`config.mk`:
```
export PLATFORM = ihp-sg13g2
export DESIGN_NAME = ivector_heard_collector
export DESIGN_NICKNAME = d
export VERILOG_FILES = /design/src/rtl/ivector_heard_collector.sv
export SDC_FILE = /design/constraint.sdc
export NUM_CORES = 1
export LEC_CHECK = 0
export BUFFER_PORTS_ARGS = -buffer_cell sg13g2_buf_4
export CAP_MARGIN = 25
export CELL_PAD_IN_SITES_DETAIL_PLACEMENT = 1
export CELL_PAD_IN_SITES_GLOBAL_PLACEMENT = 2
export CORE_MARGIN = 25
export CORE_UTILIZATION = 30
export DETAILED_ROUTE_END_ITERATION = 6
export MAX_ROUTING_LAYER = Metal4
export PLACE_DENSITY_LB_ADDON = 0.1
export SLEW_MARGIN = 15
export SYNTH_ARGS = -nofsm -noshare
export SYNTH_HDL_FRONTEND = slang
export SYNTH_SLANG_ARGS = --single-unit
```
`constraint.sdc`:
```
create_clock -name CLK -period 2 [get_ports CLK]
set_input_delay 0.4 -clock CLK [delete_from_list [all_inputs] [get_ports CLK]]
set_output_delay 0.4 -clock CLK [all_outputs]
set_load 0.01 [all_outputs]
```
`src/rtl/ivector_heard_collector.sv`:
```
// Buffers heard(meth, v) events in a small FIFO and serializes each one as a header/payload beat pair.
// Optional per-method event counters are built when IVECTOR_HEARD_STATS_EN is defined.
module ivector_heard_collector #(
    parameter int DEPTH    = 4,
    parameter int NUM_METH = 10
) (
    input  logic        CLK,
    input  logic        nRST,
    input  logic        heard__ENA,
    input  logic [31:0] heard_meth,
    input  logic [31:0] heard_v,
    output logic        heard__RDY,
    output logic        ind_beat__ENA,
    output logic [31:0] ind_beat_data,
    output logic        ind_beat_last,
    input  logic        ind_beat__RDY,
    input  logic [3:0]  stat_sel,
    output logic [31:0] stat_count,
    input  logic        stat_clear__ENA
);
    localparam int AW = $clog2(DEPTH);
    localparam int PW = AW + 1;

    typedef enum logic [1:0] {IDLE, HDR, PAY} state_t;

    // err is resolved against the full 32-bit index at accept time.
    typedef struct packed {
        logic        err;
        logic [7:0]  meth;
        logic [31:0] v;
    } entry_t;

    entry_t        mem [DEPTH];
    entry_t        head;
    logic [PW-1:0] wr_ptr, rd_ptr, wr_ptr_next, rd_ptr_next;
    state_t        state, state_next;
    logic [7:0]    seq;
    logic          full, empty, push, pop, err_in;
    logic          beat_ena, beat_last;
    logic [31:0]   beat_data;

    assign full   = (wr_ptr - rd_ptr) == PW'(DEPTH);
    assign empty  = (wr_ptr == rd_ptr);
    assign err_in = heard_meth >= 32'(NUM_METH);
    assign push   = heard__ENA & heard__RDY;
    assign head   = mem[rd_ptr[AW-1:0]];

    assign wr_ptr_next = wr_ptr + PW'(push);
    assign rd_ptr_next = rd_ptr + PW'(pop);

    // NOTE: storage has no reset; the pointers alone define which entries are valid.
    always_ff @(posedge CLK) begin
        if (push) begin
            mem[wr_ptr[AW-1:0]] <= '{err: err_in, meth: heard_meth[7:0], v: heard_v};
        end
    end

    // NOTE: state registers use non-blocking assignments so every flop samples pre-edge values.
    always_ff @(posedge CLK) begin
        if (!nRST) begin
            wr_ptr <= '0;
            rd_ptr <= '0;
            state  <= IDLE;
            seq    <= '0;
        end else begin
            wr_ptr <= wr_ptr_next;
            rd_ptr <= rd_ptr_next;
            state  <= state_next;
            if (pop) begin
                seq <= seq + 8'd1;
            end
        end
    end

    // NOTE: every output of this block gets a default first, so no latch is inferred.
    always_comb begin
        state_next = state;
        pop        = 1'b0;
        beat_ena   = 1'b0;
        beat_last  = 1'b0;
        beat_data  = '0;
        case (state)
            IDLE: begin
                if (!empty) begin
                    state_next = HDR;
                end
            end
            HDR: begin
                beat_ena  = 1'b1;
                beat_data = {8'hE1, head.err, 7'b0, seq, head.meth};
                if (ind_beat__RDY) begin
                    state_next = PAY;
                end
            end
            PAY: begin
                beat_ena  = 1'b1;
                beat_last = 1'b1;
                beat_data = head.v;
                if (ind_beat__RDY) begin
                    pop        = 1'b1;
                    state_next = (wr_ptr_next != rd_ptr_next) ? HDR : IDLE;
                end
            end
            default: state_next = IDLE;
        endcase
        // Nothing leaves the block while reset is held, whatever state the flops hold.
        if (!nRST) begin
            pop       = 1'b0;
            beat_ena  = 1'b0;
            beat_last = 1'b0;
            beat_data = '0;
        end
    end

    assign heard__RDY    = ~full & nRST;
    assign ind_beat__ENA = beat_ena;
    assign ind_beat_data = beat_data;
    assign ind_beat_last = beat_last;

`ifdef IVECTOR_HEARD_STATS_EN
    logic [31:0] cnt [NUM_METH];
    logic [31:0] bad;

    // A clear coinciding with an accept leaves the accepted method's counter at 1.
    always_ff @(posedge CLK) begin
        for (int i = 0; i < NUM_METH; i++) begin
            if (!nRST) begin
                cnt[i] <= '0;
            end else if (push && heard_meth == 32'(i)) begin
                cnt[i] <= stat_clear__ENA ? 32'd1 : cnt[i] + 32'd1;
            end else if (stat_clear__ENA) begin
                cnt[i] <= '0;
            end
        end
        if (!nRST) begin
            bad <= '0;
        end else if (push && err_in) begin
            bad <= stat_clear__ENA ? 32'd1 : bad + 32'd1;
        end else if (stat_clear__ENA) begin
            bad <= '0;
        end
    end

    always_comb begin
        stat_count = '0;
        for (int i = 0; i < NUM_METH; i++) begin
            if (stat_sel == 4'(i)) begin
                stat_count = cnt[i];
            end
        end
        if (stat_sel == 4'(NUM_METH)) begin
            stat_count = bad;
        end
    end
`else
    logic unused_stat;

    assign unused_stat = ^{stat_sel, stat_clear__ENA};
    assign stat_count  = '0;
`endif

endmodule
```
Word level (Yosys, flattened, before mapping) --
Memories as Yosys holds them, arrays and structs flattened. A register that Yosys moved wholly into a read port is not among the register bits. Cells that the tools add are included.
Cells by class: multiplexer cells 17, reduce and logical (&&, ||, !) cells 3, order comparisons 1, equal/unequal tests 8, $add $sub $neg 4, bitwise logic cells 3
Operators with widths (count):
- $pmux 32 s2 | 1
- $ge 32x4->1 const B | 1
- $mux 32 | 1
- $mux 1 | 10
- $add 8x1->8 const B | 1
- $mux 2 | 4
- $add 3x1->3 | 2
- $ne 2x2->1 const B | 3
- $pmux 2 s3 | 1
- $eq 3x3->1 | 1
- $eq 3x3->1 const B | 1
- $ne 3x3->1 | 1
- $reduce_and 3->1 | 1
- $sub 3x3->3 | 1
- $and 1x1->1 | 2
- $eq 2x1->1 const B | 1
- $eq 2x2->1 const B | 1
- $logic_not 2->1 | 1
- $reduce_or 2->1 | 1
- $not 1->1 | 1
Word-level totals: memories kept 1, output and inout port bits 67, RAM bits 164, bits in registers 16
Memories:
- mem | depth 4, bits a word 41, rd ports 1, clocked after Yosys merged registers in 1, write ports 1, RTL line 33 | entry_t mem [DEPTH];

Depth between registers and ports, before layout --
Gate-level depths: netlist of the first run.
word-level depth 10, depth in mapped cells 9, gate-level depth less buffers 6

Least setup slack after synthesis of the first run --
Ideal clock, no wire load.
kind register -> output, from reg rd_ptr[0] (netlist name), to out ind_beat_data[22], slack 0.474 ns, stages on the path, launching flop included 6, buffers on the path 3, arrival 1.126 ns, path through dfrbpq_1 > buf_2 > buf_2 > buf_1 > mux4_1 > and2_1
RTL lines:
- end: declaration | RTL line 14 | output logic [31:0] ind_beat_data,

==> metrics.yaml, run 1 <==
outcome: "finished, violations left"
violations: "max-fanout violations"
cts.sinks: 180
min_path_cells: 2
core_area_mm2: 0.0519
netlist.area_leader.share_pct: 55.8
wl_metal3_um: 15000
p_per_area_mw_per_mm2: 561
top_layer_used: "Metal4"
drtAntennaViolNets: 0
max_freq_ghz: 0.538
rows: 60
diodes: 0
grt_overflow: 0
worstPathRequired_ns: 1.60
ys_ff_latch: 180
place_congestion: 0.634
synth_warnings: 1
die_h_um: 280
routed-via-count: 5430
h-tree-depth: 5
numCtsBuffers: 49
slew_violations: 0
p_leak_nw: 2060
clockBufferDepth: 3
synth.distinct_cells: 31
cp_max_fo: 8
dp_hpwl_um: 25700
layout_common_cells: "tiehi, dfrbpq_1, mux2_1"
portBuffers: 102
reg2reg_depth: 8
drv_fanout: 1
peakVddDrop_v: 0.00526
start_kind: "flip-flop"
route.final.wire_length_um: 33600
num_io_pins: 140
fin_area_mm2: 0.0200
stdcell_count: 987
die_area_mm2: 0.0781
finalSetupViolations: 0
cp-end-kind: "output port"
grt.total_usage_pct: 7.92
fin_nets: 1050
utilization_pct: 38.6
dp_cells: 921
clock_latency_ns: 0.37
area_delta_synth_final_pct: 26.8
routedWlPerCell_um: 34.0
slew_headroom_pct: 85.4
tritoncts: "built"
grt_pass1_vias: 6388
post_dp_cell_area_mm2: 0.0183
synth_top_area_cell: "dfrbpq_1"
synth_cells: 623
drt-metal2-wl_um: 18600
drc: 0
fp.dieW_um: 280
viasPerCell: 5.50
drt-pass1-iter-count: 4
synth_area_mm2: 0.0158
antenna_found_initial: 0
clock-root-buffer: "buf_8"
wl_metal4_um: 38
initial_core_util_pct: 30.4
min_path_type: "primary input to flip-flop"
fin_worst_skew_ns: 0.00654
worstPathArrival_ns: 1.46
fill_cells: 3377
avgSynthCellArea_um2: 25.4
synth_area_leaders: "dfrbpq_1, mux2_1, mux4_1, buf_1, buf_16"
drive_gt1_share_pct: 20.0
taps: 0
path_class: "flip-flop to output port"
min_period_ns: 1.86
tightest_slew_ns: 0.366
grt_max_degree: 17
period_share_pct: 92.9
grt_pass1_wl_um: 50400
final_common_cell: "tiehi"
max-cap-violations: 0
drt-initial-drc-count: 181
clk_pin_slew_ns: 0.03
ys_seq_area_share_pct: 55.8
hold_viol: 0
[synth_stat cells]
cell type / number
buf_8: 8
buf_1: 51
nor2_1: 12
o21ai_1: 6
nor2b_1: 3
xor2_1: 6
a221oi_1: 1
a21oi_1: 5
nor4_1: 7
nor3_2: 2
nand2b_1: 1
nand3b_1: 1
and4_1: 2
buf_4: 1
nand3_1: 7
tiehi: 1
tielo: 1
buf_16: 8
mux4_1: 37
mux2_1: 161
nand4_1: 4
a22oi_1: 29
nor2b_2: 1
buf_2: 8
nor3_1: 1
inv_1: 21
nand2_1: 9
dfrbpq_1: 180
and2_1: 32
and3_1: 2
xnor2_1: 15
[stage by stage]
| stage | setup WS, ns | hold slack (ns) | power (W) | TNS (ns) |
|---|---|---|---|---|
| finish | 0.143 | 0.234 | 0.0112 | 0 |
| CTS | 0.00725 | 0.201 | 0.0113 | 0 |
| global placement | 0.201 | 0.273 | 0.00762 | 0 |
| detailed placement | -0.00238 | 0.279 | 0.00770 | -0.00279 |
| floorplan | 0.474 | 0.262 | 0.00730 | 0 |
| global route | -0.00802 | 0.195 | 0.0117 | -0.0156 |
[kinds of logic after synthesis]
logic type | Yosys count | synth area share [%]
mux | 198 | 27.4
buf+inv | 97 | 7.11
simple gates | 84 | 4.96
other cells | 2 | 0.0918
xor+xnor | 21 | 1.93
compound gates | 41 | 2.71
flops | 180 | 55.8
[path summary, 6_finish.rpt]
path | slack [ns] | start | to
worst max-delay path | 0.14 | rd_ptr[0] | ind_beat_data[0]
worst max register to register | 0.15 | wr_ptr[0] | mem[2][36]
worst min register to register | 0.29 | mem[1][40] | mem[1][40]
worst min-delay path | 0.23 | heard_v[31] | mem[1][31]
[per-layer routing]
metal   GRT usage (%)  vias to the layer above
Metal4              0                        0
Metal3           9.32                       12
Metal2           14.1                     2519
Metal5              -                        -
Metal1              -                     2899
[power breakdown]
| group | switching [W] | internal, W | total [W] |
|---|---|---|---|
| combinational | 0.000402 | 0.000760 | 0.00116 |
| sequential | 0.000332 | 0.00617 | 0.00650 |
| clock | 0.00119 | 0.00239 | 0.00359 |
[worst max-delay path, stage by stage, from the launching register on]
cell	delay (ns)
dfrbpq_2	0.25
buf_2	0.25
mux4_1	0.31
a22oi_1	0.13
inv_1	0.06
buf_4	0.08
[area by class of cell]
cell class              count  area, µm²  area share, %
repair buffers            169       2140           10.7
multi-input cells         344       5860           29.2
clock inverters            12       65.3          0.326
tie cells                 212       1540           7.68
inverters                  21        114          0.570
clock buffers              49       1500           7.50
flip-flops and latches    180       8820           44.0
[flip-flops by register name, summed over array words and instances (netlist names)]
name	cells
state	2
seq	8
rd_ptr	3
wr_ptr	3
mem	164
[repair_timing]
action / 4_1_cts / 5_1_grt
setup buffers: 2 / 3
endpoints found under the setup margin: 40 / 35
pin swaps: 1 / 4
cloned: 0 / 0
hold buffers: 0 / 0
gates resized for setup: 15 / 15
No activity file was read; power rests on OpenSTA's default activity.
==> run 2, diff against run 1 <==
Settings changed: CORE_ASPECT_RATIO from default to 1.75.
Clock period 2 ns to 1.8 ns, I/O delays scaled along.
==> run 2 against run 1 <==
  * The flow still finishes with violations (max-fanout violations)
  * Critical path type unchanged
  * Core utilization grew 2.3 points
  * Count of clock-buffer cells in the layout is the same
  * Cell area grew 5.2%
  * Combinational power grew 14%
==> metrics.yaml, run 2 (same netlist as run 1, synthesis figures left out) <==
die_area_mm2: 0.0790  # was 0.0781 mm²
comb_power_share_pct: 9.4  # was 10.3%
start_kind: "flip-flop"  # unchanged
final_common_cell: "tiehi"  # unchanged
grt_overflow: 0  # unchanged
fin_nets: 1067  # was 1050
reg2reg_depth: 7  # was 8
num_io_pins: 140  # unchanged
fill_cells: 3311  # was 3377
multi_input_area_mm2: 0.00586  # unchanged
p_leak_nw: 2000  # was 2060 nW
outcome: "finished, violations left"  # unchanged
clock-root-buffer: "buf_16"  # was buf_8
routed-via-count: 5404  # was 5430
total_power_w: 0.0141  # was 0.0112 W
peakVddDrop_v: 0.00510  # was 0.00526 V
grt_pass1_wl_um: 51700  # was 50400 µm
setup_ws_ns: 0.0731  # was 0.143 ns
period_share_pct: 95.9
worstPathRequired_ns: 1.44  # was 1.60 ns
path_class: "flip-flop to output port"  # unchanged
clockBufferDepth: 3  # unchanged
tritoncts: "built"  # unchanged
numCtsBuffers: 49  # unchanged
reg2reg_to: "mem[0][16]"  # was mem[2][36]
routedWlPerCell_um: 34.3  # was 34.0 µm
fin_worst_skew_ns: 0.0166  # was 0.00654 ns
seqCellArea_mm2: 0.00883  # was 0.00882 mm²
area_delta_synth_final_pct: 33.4  # was 26.8%
drive_gt1_share_pct: 20.4  # was 20.0%
dp_hpwl_um: 26700  # was 25700 µm
startpoint: "state[1]"  # was rd_ptr[0]
slew_headroom_pct: 89.5  # was 85.4%
finalSetupViolations: 0  # unchanged
p_per_area_mw_per_mm2: 667  # was 561 mW/mm²
p_switching_w: 0.00237  # was 0.00193 W
crit_end: "ind_beat_data[6]"  # was ind_beat_data[0]
max-cap-violations: 0  # unchanged
route.final.wire_length_um: 34500  # was 33600 µm
dp_slack_ns: 0.0364  # was -0.00238 ns
diodes: 0  # unchanged
core_area_mm2: 0.0516  # was 0.0519 mm²
initial_core_util_pct: 30.6  # was 30.4%
die_h_um: 354  # was 280 µm
largest_reg_flops: 164  # unchanged
rsz0062_at_grt: "yes"
max_freq_ghz: 0.579
hold_ws_ns: 0.262  # was 0.234 ns
swShare_pct: 16.8  # was 17.1%
worstPathArrival_ns: 1.37  # was 1.46 ns
reg2reg_from: "rd_ptr[2]"  # was wr_ptr[0]
taps: 0  # unchanged
portBuffers: 102  # unchanged
cts.sinks: 180  # unchanged
hold_buffers: 0  # unchanged
clock_latency_ns: 0.30  # was 0.37 ns
cp_slowest_cell: "mux4_1"  # unchanged
drtAntennaViolNets: 0  # unchanged
layout_common_cells: "tiehi, dfrbpq_1, mux2_1"  # unchanged
utilization_pct: 40.9  # was 38.6%
drt-pass1-iter-count: 6  # was 4
p_clk_share_pct: 39.1  # was 31.9%
seq_power_share_pct: 51.5  # was 57.8%
min_path_type: "primary input to flip-flop"  # unchanged
drc: 0  # unchanged
grt_max_degree: 17  # unchanged
cp_max_fo: 8  # unchanged
cp-end-kind: "output port"  # unchanged
p_int_w: 0.0117  # was 0.00932 W
fin_setup_tns_ns: 0  # unchanged
drv_fanout: 1  # unchanged
grt.total_usage_pct: 8.18  # was 7.92%
cp_cell_sequence: "buf_1 > nor2b_2 > and2_2 > buf_8 > buf_2 > a22oi_1 > mux4_1 > inv_1 > buf_4"  # was buf_2 > mux4_1 > a22oi_1 > inv_1 > buf_4
tightest_slew_ns: 0.263  # was 0.366 ns
slew_violations: 0  # unchanged
grt_pass1_vias: 6332  # was 6388
place_congestion: 0.667  # was 0.634
antenna_found_initial: 0  # unchanged
rows: 79  # was 60
violations: "max-fanout violations"  # unchanged
r2r_setup_slack_ns: 0.24  # was 0.15 ns
clk_pin_slew_ns: 0.02  # was 0.03 ns
fp.dieW_um: 224  # was 280 µm
hold_viol: 0  # unchanged
slowest_delay_ns: 0.21  # was 0.31 ns
drt-initial-drc-count: 154  # was 181
h-tree-depth: 5  # unchanged
viasPerCell: 5.38  # was 5.50
min_period_ns: 1.73
run 2: cell type report:
class                   instances  share of cell area (%)
clock inverters                12                   0.310
tie cells                     212                    7.30
flip-flops and latches        180                    41.9
multi-input cells             344                    27.8
inverters                      21                   0.559
clock buffers                  49                    10.5
repair buffers                186                    11.6
run 2: metal layers:
| metal | routed length (µm) | track usage [%] |
|---|---|---|
| Metal3 | 14900 | 9.17 |
| Metal5 | 0 | - |
| Metal2 | 19500 | 15.1 |
| Metal4 | 37 | 0 |
run 2: worst max-delay path: cells and delay by family (launching register included):
kind | cells | cell delay [ns]
AOI/OAI and AO/OA | 1 | 0.07
and+or+nand+nor | 2 | 0.18
buffers and inverters | 5 | 0.41
DFF | 1 | 0.20
muxes | 1 | 0.21
run 2: worst min path at each step:
stage / startpoint / to / slack [ns] / cells after the start
2_1_floorplan: mem[1][40] / mem[1][40] / 0.26 / 2
3_3_place_gp: mem[1][40] / mem[1][40] / 0.28 / 2
3_5_place_dp: mem[1][40] / mem[1][40] / 0.28 / 2
4_1_cts: heard_v[10] / mem[2][10] / 0.22 / 2
5_1_grt: heard_v[10] / mem[2][10] / 0.20 / 2
6_report: heard_v[10] / mem[2][10] / 0.26 / 2
run 2: stage by stage:
step,instance area [µm²],instances
after floorplan,17300,833
after global placement,18500,931
after detailed placement,18500,931
after CTS,20900,993
after global routing,21100,1004
final,21100,1004
run 2: timing repair:
item,CTS,global route
setup endpoints to repair,31,88
setup buffers,1,11
resized for setup,24,14
hold endpoints to repair,0,0
pin swaps,1,7
gates cloned,0,0
run 2: power groups by stage:
stage	clock [W]	sequential, W	combinational, W
floorplan	0	0.00712	0.000992
global placement	0	0.00723	0.00125
detailed placement	0	0.00729	0.00128
CTS	0.00558	0.00726	0.00131
global route	0.00577	0.00734	0.00146
finish	0.00549	0.00724	0.00132
==> run 3, diff against run 2 <==
Settings changed: CORE_UTILIZATION 30 to 42.
==> run 3 against run 2 <==
  * The flow still finishes with violations (max-fanout violations)
  * Via count increased by 4.8%
  * Worst setup slack lost 0.060 ns
  * Clock skew decreased by 0.0097 ns
  * Die area shrank 24%
  * Count of clock-buffer cells in the layout unchanged
  * Flip-flop and latch count unchanged
  * Fmax down 3.4%
  * Clock power down 28%
  * Cell area decreased by 3.1%
  * Largest power group unchanged
==> metrics.yaml, run 3 (same netlist as run 1, synthesis figures left out) <==
p_leak_nw: 1110  # was 2000 nW
place_congestion: 0.725  # was 0.667
clockBufferDepth: 3  # unchanged
tightest_slew_ns: 0.276  # was 0.263 ns
h-tree-depth: 5  # unchanged
drt-pass1-iter-count: 4  # was 6
post_dp_cell_area_mm2: 0.0185  # about the same
rows: 67  # was 79
hold_ws_ns: 0.167  # was 0.262 ns
die_h_um: 307  # was 354 µm
slowest_delay_ns: 0.22  # was 0.21 ns
grt_max_degree: 17  # unchanged
path_class: "flip-flop to output port"  # unchanged
grt.total_usage_pct: 10.1  # was 8.18%
start_kind: "flip-flop"  # unchanged
num_io_pins: 140  # unchanged
total_power_w: 0.0125  # was 0.0141 W
core_area_mm2: 0.0370  # was 0.0516 mm²
tritoncts: "built"  # unchanged
diodes: 0  # unchanged
stdcell_count: 1003  # was 1004
route.final.wire_length_um: 32500  # was 34500 µm
min_path_cells: 2  # unchanged
slew_violations: 0  # unchanged
fin_nets: 1066  # was 1067
grt_overflow: 0  # unchanged
cts.sinks: 180  # unchanged
clk_pin_slew_ns: 0.03  # was 0.02 ns
drc: 0  # unchanged
layout_common_cells: "tiehi, dfrbpq_1, mux2_1"  # unchanged
utilization_pct: 55.3  # was 40.9%
cp-end-kind: "output port"  # unchanged
wl_metal3_um: 14100  # was 14900 µm
violations: "max-fanout violations"  # unchanged
area_delta_synth_final_pct: 29.2  # was 33.4%
critPathBufInv: 4  # was 5
grt_pass1_wl_um: 49600  # was 51700 µm
timing.critical_path.max_delay_family: "buffers and inverters"  # unchanged
taps: 0  # unchanged
clock_latency_ns: 0.37  # was 0.30 ns
reg2reg_depth: 7  # unchanged
largest_reg_flops: 164  # unchanged
cp_max_fo: 8  # unchanged
fin_worst_skew_ns: 0.00688  # was 0.0166 ns
wl_metal4_um: 303  # was 37 µm
fill_cells: 2183  # was 3311
crit_cells: 8  # was 9
portBuffers: 102  # unchanged
drtAntennaViolNets: 0  # unchanged
peakVddDrop_v: 0.00945  # was 0.00510 V
antenna_found_initial: 0  # unchanged
die_area_mm2: 0.0603  # was 0.0790 mm²
rsz0062_at_grt: "yes"  # unchanged
min_path_type: "primary input to flip-flop"  # unchanged
hold_buffers: 0  # unchanged
slew_headroom_pct: 89.0  # was 89.5%
cp_slowest_cell: "mux4_1"  # unchanged
fp.dieW_um: 197  # was 224 µm
initial_core_util_pct: 42.8  # was 30.6%
dp_hpwl_um: 25000  # was 26700 µm
worstPathArrival_ns: 1.43  # was 1.37 ns
viasPerCell: 5.64  # was 5.38
period_share_pct: 99.3  # was 95.9%
outcome: "finished, violations left"  # unchanged
drv_fanout: 1  # unchanged
min_period_ns: 1.79  # was 1.73 ns
max_freq_ghz: 0.559  # was 0.579 GHz
cp_cell_sequence: "buf_2 > nor2b_2 > and2_2 > buf_8 > a22oi_1 > mux4_1 > inv_2 > buf_8"  # was buf_1 > nor2b_2 > and2_2 > buf_8 > buf_2 > a22oi_1 > mux4_1 > inv_1 > buf_4
dp_cells: 929  # was 931
p_per_area_mw_per_mm2: 614  # was 667 mW/mm²
grt_pass1_vias: 6462  # was 6332
routedWlPerCell_um: 32.4  # was 34.3 µm
worstPathRequired_ns: 1.44  # about the same
clock-root-buffer: "buf_8"  # was buf_16
crit_top_cell: "buf_8"
drt-metal2-wl_um: 18100  # was 19500 µm
drt-initial-drc-count: 254  # was 154
finalSetupViolations: 0  # unchanged
routed-via-count: 5661  # was 5404
final_common_cell: "tiehi"  # unchanged
drive_gt1_share_pct: 21.2  # was 20.4%
fin_area_mm2: 0.0204  # was 0.0211 mm²
max-cap-violations: 0  # unchanged
numCtsBuffers: 49  # unchanged
hold_viol: 0  # unchanged
## run 3: final timing paths
| kind | startpoint | end | slack (ns) |
|---|---|---|---|
| max | state[1] | ind_beat_data[4] | 0.01 |
| min | nRST | state[1] | 0.17 |
| max reg2reg | rd_ptr[0] | mem[0][18] | 0.20 |
| min reg2reg | mem[1][40] | mem[1][40] | 0.30 |
## run 3: power breakdown
| part | switching, W | internal [W] |
|---|---|---|
| clock | 0.00129 | 0.00266 |
| combinational | 0.000470 | 0.000882 |
| sequential | 0.000382 | 0.00685 |
## run 3: timing repair
item                       in CTS  in global routing
pin swaps                       4                  9
setup endpoints to repair      32                 45
gates resized for setup        35                 23
gates cloned                    0                  0
setup buffers                  10                  6
## run 3: cell type report
type,instances,area [µm²],share of cell area [%]
Multi-Input combinational cell,344,5870,28.7
Clock inverter,12,65.3,0.320
Timing Repair Buffer,185,2500,12.3
Clock buffer,49,1500,7.36
Inverter,21,122,0.595
Tie cell,212,1540,7.53
Sequential cell,180,8820,43.2
## run 3: stage by stage
| step | worst slack (ns) | setup TNS (ns) |
|---|---|---|
| after floorplan | 0.314 | 0 |
| final | 0.0126 | 0 |
| after CTS | -0.0358 | -0.110 |
| after global placement | 0.0963 | 0 |
| after detailed placement | 0.0853 | 0 |
| after global routing | -0.111 | -1.03 |
## run 3: layer usage
layer / up-vias / part of all wire [%] / global-route usage (%)
Metal5: - / 0 / -
Metal4: 0 / 0.93 / 0
Metal3: 40 / 43 / 10.9
Metal2: 2674 / 56 / 19.1
Metal1: 2947 / - / -
